`src/rtl/wav_ahb_master.sv`:
```
// Single-transfer AHB-Lite master.
// Takes one request at a time, runs one NONSEQ SINGLE transfer and returns one
// response. Misaligned requests are answered with an error and never reach the
// bus. A wait-state limit turns a slave that never responds into a timeout error.
//
//  state | meaning
//  ------+-----------------------------------------------------------
//  IDLE  | ready for a request (o_req_ready high)
//  ADDR  | address phase, NONSEQ on the bus until i_hready is sampled
//  DATA  | data phase, write data driven, waiting for i_hready
//  RESP  | response presented, held until i_rsp_ready
module wav_ahb_master #(
    parameter int AWIDTH = 32,
    parameter int DWIDTH = 32,
    parameter int TWIDTH = 16
) (
    input  logic              i_hclk,
    input  logic              i_hreset,
    input  logic              i_req_valid,
    output logic              o_req_ready,
    input  logic              i_req_write,
    input  logic [AWIDTH-1:0] i_req_addr,
    input  logic [DWIDTH-1:0] i_req_wdata,
    input  logic [2:0]        i_req_size,
    output logic              o_rsp_valid,
    input  logic              i_rsp_ready,
    output logic [DWIDTH-1:0] o_rsp_rdata,
    output logic              o_rsp_error,
    output logic              o_rsp_timeout,
    input  logic [TWIDTH-1:0] i_tmo_cycles,
    output logic [AWIDTH-1:0] o_haddr,
    output logic              o_hwrite,
    output logic [DWIDTH-1:0] o_hwdata,
    output logic [1:0]        o_htrans,
    output logic [2:0]        o_hsize,
    output logic [2:0]        o_hburst,
    input  logic              i_hready,
    input  logic [DWIDTH-1:0] i_hrdata,
    input  logic [1:0]        i_hresp
);

    typedef enum logic [1:0] {
        ST_IDLE = 2'd0,
        ST_ADDR = 2'd1,
        ST_DATA = 2'd2,
        ST_RESP = 2'd3
    } state_t;

    localparam logic [1:0] HTRANS_IDLE   = 2'b00;
    localparam logic [1:0] HTRANS_NONSEQ = 2'b10;
    localparam logic [1:0] HRESP_ERROR   = 2'b01;

    state_t            state_q, state_d;
    logic [TWIDTH-1:0] cnt_q, cnt_d;
    logic [AWIDTH-1:0] haddr_q, haddr_d;
    logic              hwrite_q, hwrite_d;
    logic [2:0]        hsize_q, hsize_d;
    logic [DWIDTH-1:0] wdata_q, wdata_d;
    logic [1:0]        htrans_q, htrans_d;
    logic [DWIDTH-1:0] hwdata_q, hwdata_d;
    logic              rsp_valid_q, rsp_valid_d;
    logic [DWIDTH-1:0] rsp_rdata_q, rsp_rdata_d;
    logic              rsp_error_q, rsp_error_d;
    logic              rsp_timeout_q, rsp_timeout_d;

    logic              accept;
    logic              misaligned;
    logic [TWIDTH-1:0] cnt_inc;
    logic              tmo_hit;

    // Request handshake is combinational so a request can be taken the cycle IDLE is reached.
    assign o_req_ready = (state_q == ST_IDLE) && !i_hreset;
    assign accept      = i_req_valid && (state_q == ST_IDLE);

    // Alignment check on the incoming request; sizes above a word are rejected too.
    always_comb begin
        misaligned = 1'b0;
        if (i_req_size > 3'd2)
            misaligned = 1'b1;
        else if (i_req_size == 3'd2 && i_req_addr[1:0] != 2'b00)
            misaligned = 1'b1;
        else if (i_req_size == 3'd1 && i_req_addr[0])
            misaligned = 1'b1;
    end

    // Stall counter increments saturate so a disabled limit can never wrap into a false hit.
    always_comb begin
        cnt_inc = (cnt_q == '1) ? cnt_q : cnt_q + 1'b1;
        tmo_hit = (i_tmo_cycles != '0) && (cnt_inc >= i_tmo_cycles);
    end

    // Next-state and next-output computation for the transfer sequencer.
    always_comb begin
        state_d       = state_q;
        cnt_d         = cnt_q;
        haddr_d       = haddr_q;
        hwrite_d      = hwrite_q;
        hsize_d       = hsize_q;
        wdata_d       = wdata_q;
        htrans_d      = htrans_q;
        hwdata_d      = hwdata_q;
        rsp_valid_d   = rsp_valid_q;
        rsp_rdata_d   = rsp_rdata_q;
        rsp_error_d   = rsp_error_q;
        rsp_timeout_d = rsp_timeout_q;

        case (state_q)
            ST_IDLE: begin
                if (accept) begin
                    haddr_d  = i_req_addr;
                    hwrite_d = i_req_write;
                    hsize_d  = i_req_size;
                    wdata_d  = i_req_wdata;
                    if (misaligned) begin
                        state_d       = ST_RESP;
                        rsp_valid_d   = 1'b1;
                        rsp_rdata_d   = '0;
                        rsp_error_d   = 1'b1;
                        rsp_timeout_d = 1'b0;
                    end else begin
                        state_d  = ST_ADDR;
                        htrans_d = HTRANS_NONSEQ;
                        cnt_d    = '0;
                    end
                end
            end
            ST_ADDR: begin
                // hready wins over a timeout landing on the same edge.
                if (i_hready) begin
                    state_d  = ST_DATA;
                    htrans_d = HTRANS_IDLE;
                    cnt_d    = '0;
                    hwdata_d = hwrite_q ? wdata_q : '0;
                end else if (tmo_hit) begin
                    state_d       = ST_RESP;
                    htrans_d      = HTRANS_IDLE;
                    rsp_valid_d   = 1'b1;
                    rsp_rdata_d   = '0;
                    rsp_error_d   = 1'b1;
                    rsp_timeout_d = 1'b1;
                end else begin
                    cnt_d = cnt_inc;
                end
            end
            ST_DATA: begin
                // hresp is only meaningful with hready high; the first ERROR cycle is ignored.
                if (i_hready) begin
                    state_d       = ST_RESP;
                    hwdata_d      = '0;
                    rsp_valid_d   = 1'b1;
                    rsp_rdata_d   = hwrite_q ? '0 : i_hrdata;
                    rsp_error_d   = (i_hresp == HRESP_ERROR);
                    rsp_timeout_d = 1'b0;
                end else if (tmo_hit) begin
                    state_d       = ST_RESP;
                    hwdata_d      = '0;
                    rsp_valid_d   = 1'b1;
                    rsp_rdata_d   = '0;
                    rsp_error_d   = 1'b1;
                    rsp_timeout_d = 1'b1;
                end else begin
                    cnt_d = cnt_inc;
                end
            end
            ST_RESP: begin
                if (i_rsp_ready) begin
                    state_d       = ST_IDLE;
                    rsp_valid_d   = 1'b0;
                    rsp_rdata_d   = '0;
                    rsp_error_d   = 1'b0;
                    rsp_timeout_d = 1'b0;
                end
            end
            default: begin
                state_d = ST_IDLE;
            end
        endcase
    end

    // State and registered outputs; reset aborts any transfer without a response.
    always_ff @(posedge i_hclk) begin
        if (i_hreset) begin
            state_q       <= ST_IDLE;
            cnt_q         <= '0;
            haddr_q       <= '0;
            hwrite_q      <= 1'b0;
            hsize_q       <= '0;
            wdata_q       <= '0;
            htrans_q      <= HTRANS_IDLE;
            hwdata_q      <= '0;
            rsp_valid_q   <= 1'b0;
            rsp_rdata_q   <= '0;
            rsp_error_q   <= 1'b0;
            rsp_timeout_q <= 1'b0;
        end else begin
            state_q       <= state_d;
            cnt_q         <= cnt_d;
            haddr_q       <= haddr_d;
            hwrite_q      <= hwrite_d;
            hsize_q       <= hsize_d;
            wdata_q       <= wdata_d;
            htrans_q      <= htrans_d;
            hwdata_q      <= hwdata_d;
            rsp_valid_q   <= rsp_valid_d;
            rsp_rdata_q   <= rsp_rdata_d;
            rsp_error_q   <= rsp_error_d;
            rsp_timeout_q <= rsp_timeout_d;
        end
    end

    assign o_haddr       = haddr_q;
    assign o_hwrite      = hwrite_q;
    assign o_hsize       = hsize_q;
    assign o_htrans      = htrans_q;
    assign o_hwdata      = hwdata_q;
    assign o_hburst      = 3'b000;
    assign o_rsp_valid   = rsp_valid_q;
    assign o_rsp_rdata   = rsp_rdata_q;
    assign o_rsp_error   = rsp_error_q;
    assign o_rsp_timeout = rsp_timeout_q;

endmodule

```
`config.mk`:
```
export PLATFORM = ihp-sg13g2
export DESIGN_NAME = wav_ahb_master
export DESIGN_NICKNAME = d
export VERILOG_FILES = /design/src/rtl/wav_ahb_master.sv
export SDC_FILE = /design/constraint.sdc
export NUM_CORES = 1
export LEC_CHECK = 0
export ABC_AREA = 1
export BUFFER_PORTS_ARGS = -buffer_cell sg13g2_buf_2
export CORE_UTILIZATION = 45
export DETAILED_ROUTE_END_ITERATION = 8
export GPL_TIMING_DRIVEN = 0
export PLACE_DENSITY = 0.69
export SLEW_MARGIN = 20
export SYNTH_ARGS = -nofsm -noshare
export SYNTH_HDL_FRONTEND = slang
export SYNTH_SLANG_ARGS = --single-unit
```
`constraint.sdc`:
```
create_clock -name i_hclk -period 3.1 [get_ports i_hclk]
set_input_delay 0.93 -clock i_hclk [delete_from_list [all_inputs] [get_ports i_hclk]]
set_output_delay 0.93 -clock i_hclk [all_outputs]
set_load 0.005 [all_outputs]
```
After elaboration in Yosys (flattened, before gate mapping). Cells that the tools add are included.

Add/sub/neg operators: 1. $lt $le $gt $ge: 2. Equality and inequality tests: 16. Mux-type cells: 52. Reductions and logical operators: 18.

Operator list (number): $mux 32 (11); $pmux 32 s4 (1); $mux 16 (6); $pmux 32 s2 (1); $pmux 16 s3 (1); $mux 2 (10); $mux 1 (17); $add 16x1->16 const B (1); $eq 16x16->1 const B (1); $ge 16x16->1 (1); $reduce_bool 16->1 (1); $ne 2x2->1 const B (7); $pmux 1 s4 (3); $reduce_and 4->1 (3); $pmux 2 s4 (1); $ne 3x3->1 const B (2); $reduce_bool 2->1 (3); $logic_and 1x1->1 (5); $eq 2x1->1 const B (2); $eq 2x2->1 const B (2); $pmux 2 s2 (1); $reduce_and 2->1 (2); $eq 3x1->1 const B (1); $eq 3x2->1 const B (1); other kinds (5) (5).

Bits in registers: 155. Input bits: 123. Output and inout port bits: 109.

Depth between registers and ports, before layout.
Word-level depth: 8. Depth in mapped cells: 30.

Least setup slack after synthesis. Ideal clock, no wire load.

Path kind: register to register. From: register cnt_q[0]. To: register hwdata_q[17] (netlist: o_hwdata[17]). Arrival time: 2498 ps. Data required time: 2972 ps. Path slack: 474 ps. Stages on the path, launching flop included: 26. Path buffers: 5. Period minus slack after synthesis: 2626 ps. Path through: dfrbpq_1 > nand2_2 > nor3_2 > nand4_1 > nor3_2 > nand4_1 > nor3_2 > nand3_1 > buf_4 > buf_8 > o21ai_1 > nor2_2 > nor4_2 > inv_2 > nor3_2 > nand2_1 > nand2_2 > nand2_2 > buf_8 > nand2_2 > nand2_2 > buf_8 > inv_16 > buf_16 > nor2_2 > nor3_2.

Longest elaborated chain between the ends: 6. Elaborated cells on any way between the ends: 7. Those cells by class: add/sub: 1; order compare: 1; eq/ne: 2; mux: 1; reduce/logical: 2.

RTL lines: from (decl) (line 54) `logic [TWIDTH-1:0] cnt_q, cnt_d;`; from (signal assigned) (line 197) `cnt_q <= cnt_d;`; $add 16x1->16 / $eq 16x16->1 (equally long branches) (line 88) `cnt_inc = (cnt_q == '1) ? cnt_q : cnt_q + 1'b1;`; $mux 16 (*) (line 88); $ge 16x16->1 (*) (line 89) `tmo_hit = (i_tmo_cycles != '0) && (cnt_inc >= i_tmo_cycles);`; $logic_and 1x1->1 (*) (line 89); $ne 3x3->1 (no line) (*); $reduce_and 3->1 (no line) (*); to (signal assigned) (line 203) `hwdata_q <= hwdata_d;`; to (decl) (line 60) `logic [DWIDTH-1:0] hwdata_q, hwdata_d;`.

Mark *: on every way between the ends. The rest lies on a longest branch, timed or not. A chain may end at the register's enable or synchronous reset.

Worst setup path after layout.
From: register cnt_q[2]. To: register hwdata_q[24] (netlist: o_hwdata[24]).

The elaborated chain is that of the path after synthesis.

==> impl_metrics.tcl <==
set metrics [dict create \
    clk_pin_slew_worst_paths_ps 30 \
    max_freq_mhz 341 \
    dp_cells 1322 \
    synthCells 882 \
    fin_hold_ws_ps 282 \
    grt_pass1_vias 7541 \
    seq_area_frac_synth_pct 53.6 \
    drt-initial-drc-count 312 \
    nWellTaps 0 \
    vias 7260 \
    start_util_pct 45.9 \
    crit_type "reg -> reg" \
    cpPeakStageDelay_ps 190 \
    wire_per_inst_um 24.5 \
    cp-end-kind "flip-flop" \
    grt.total_usage_pct 10.1 \
    portBuffers 226 \
    cp-startpoint "cnt_q[2]$_SDFFE_PP0P_" \
    clock_skew_ps 11.8 \
    maxSlewViolCount 0 \
    clock_latency_ps 380 \
    drive_above_1_share_pct 28.5 \
    fin_cells 1400 \
    gp_congestion 0.582 \
    p_leak_nw 816 \
    drcViolationCount 0 \
    dp_hpwl_mm 27.2 \
    clock-sinks 154 \
    rows 46 \
    worstPathArrival_ps 3170 \
    most-common-layout-cells "buf_2, tiehi, dfrbpq_1" \
    powerDensity_nw_per_um2 325 \
    synth_cell_types 33 \
    start_kind "flip-flop" \
    cts_root_buffer "buf_8" \
    ys_seq_elements 154 \
    ff2ff_setup_slack_ps 170 \
    die_y_um 212 \
    die_w_um 212 \
    r2r_start "cnt_q[2]$_SDFFE_PP0P_" \
    multiInputGateArea_um2 5180 \
    final-hold-violation-count 0 \
    synth_top_cell_by_area "dfrbpq_1" \
    cts_buffers 49 \
    ant_nets 0 \
    grt_max_degree 17 \
    drv_cap 0 \
    setup_viol 0 \
    fin_crit_sh_pct 94.6 \
    post-route-min-period_ps 2930 \
    antenna_cells 0 \
    register_area_um2 7550 \
    synth_area_leaders "dfrbpq_1, a21oi_1, o21ai_1, inv_1, nand2_1" \
    fp.coreArea_um2 30600 \
    nNetsFinal 1519 \
    syn2layout_area_growth_pct 39.2 \
    ir_drop_uv 7650 \
    drv_fanout 1 \
    drt-total-wl_mm 34.3 \
    worstPathRequired_ps 3340 \
    cp_common_cell "buf_8" \
    slew_headroom_pct 83.8 \
    htreeDepth 5 \
    status "finished with violations" \
    io_pins 232 \
    dieArea_um2 44900 \
    cts_tree "done" \
    netlist_area_um2 14100 \
    final_common_cell "buf_2" \
    drt_pass1_iterations 4 \
    grt_pass1_wl_mm 51.7 \
    min_from "o_hsize[1]$_SDFFE_PP0P_" \
    avgViaCountPerCell 5.19 \
    grt_antenna_before_repair 0 \
    avgSynthCellArea_um2 15.9 \
    critical-path-slowest-cell "dfrbpq_2" \
    ys_warn_count 1 \
    fill_cells 1632 \
    crit_path_max_fanout 8 \
    synth_top_area_share_pct 53.6 \
    tightestPinTransition_ps 406 \
    violations "fanout limit" \
    cts_buffer_depth 3 \
    gr-total-overflow 0 \
    worstHoldPathType "reg -> reg" \
]
-- where the power goes --
| part | internal, mW | switching [mW] |
|---|---|---|
| Combinational | 0.419 | 0.597 |
| Sequential | 3.04 | 0.0914 |
| Clock | 1.53 | 0.691 |
| Total | 4.99 | 1.38 |
-- layer usage --
metal	wire, µm	track usage (%)	vias to the layer above
Metal1	-	-	3912
Metal2	18500	25.1	3211
Metal3	15000	16.1	137
Metal4	815	0.0887	0
Metal5	0	0	-
-- flip-flops by register name (all words and copies together), names as in the netlist --
name,count
o_haddr,32
o_hwdata,32
o_rsp_rdata,32
wdata_q,32
cnt_q,16
o_hsize,3
state_q,2
o_htrans,1
o_hwrite,1
o_rsp_error,1
o_rsp_timeout,1
o_rsp_valid,1
-- worst max-delay path: cells and delay by family (launching register included) --
family,cells,cell delay (ps)
buf+inv,15,1220
flops,1,190
simple gates,17,1350
compound gates,1,40
-- cell families after synthesis --
logic type / count (synthesis) / share of synthesized area [%]
AO/OA/AOI/OAI: 287 / 19.6
XOR/XNOR: 8 / 0.826
buffers and inverters: 185 / 9.66
flip-flops: 154 / 53.6
other: 2 / 0.103
AND/OR/NAND/NOR: 246 / 16.1
-- through the flow --
stage / power [mW] / utilization (%) / TNS, ps / cell area (µm²) / setup WS, ps
after floorplan: 3.69 / - / 0 / 15200 / 474
after global placement: 4.05 / 56.3 / 0 / 17200 / 77.5
after detailed placement: 4.13 / 57.7 / -75960 / 17700 / -1430
after CTS: 6.40 / 63.5 / 0 / 19500 / 1.92
after global routing: 6.62 / 63.9 / -206 / 19600 / -23.5
final: 6.37 / 63.9 / 0 / 19600 / 168
-- synthesized netlist by cell type --
cell type,number
buf_2,3
buf_16,2
inv_8,1
tielo,1
and3_1,1
nand2b_1,4
dfrbpq_1,154
xor2_1,1
xnor2_1,7
inv_2,1
inv_1,119
nor4_2,1
nor2_1,36
buf_4,2
and2_1,2
nand3_1,39
nand2_1,84
a22oi_1,6
nor3_2,24
inv_16,1
nand2_2,8
a221oi_1,2
a21oi_1,137
nor3_1,13
nor4_1,4
buf_8,6
nor2_2,21
buf_1,50
a21oi_2,25
nand4_1,4
o21ai_1,117
tiehi,1
nor2b_1,5
-- path summary, 6_finish.rpt --
check,endpoint,depth (start not counted)
setup / recovery,o_hwdata[24]$_SDFFE_PP0P_,33
hold reg to reg,o_hsize[1]$_SDFFE_PP0P_,2
setup reg to reg,o_hwdata[24]$_SDFFE_PP0P_,33
hold / removal,o_hsize[1]$_SDFFE_PP0P_,2
-- layout make-up --
type,count,share of cell area (%)
Buffer,63,3.33
Clock buffer,49,7.68
Clock inverter,6,0.167
Inverter,122,3.63
Multi-Input combinational cell,541,26.5
Sequential cell,154,38.6
Tie cell,158,5.86
Timing Repair Buffer,307,14.3
-- timing repair --
action | CTS | global route
resized for setup | 27 | 17
setup endpoints to repair | 86 | 70
pin swaps | 10 | 15
setup buffers | 18 | 7
gates cloned | 0 | 0
hold buffers | 0 | 0
Power figures use the tool's default switching activity.
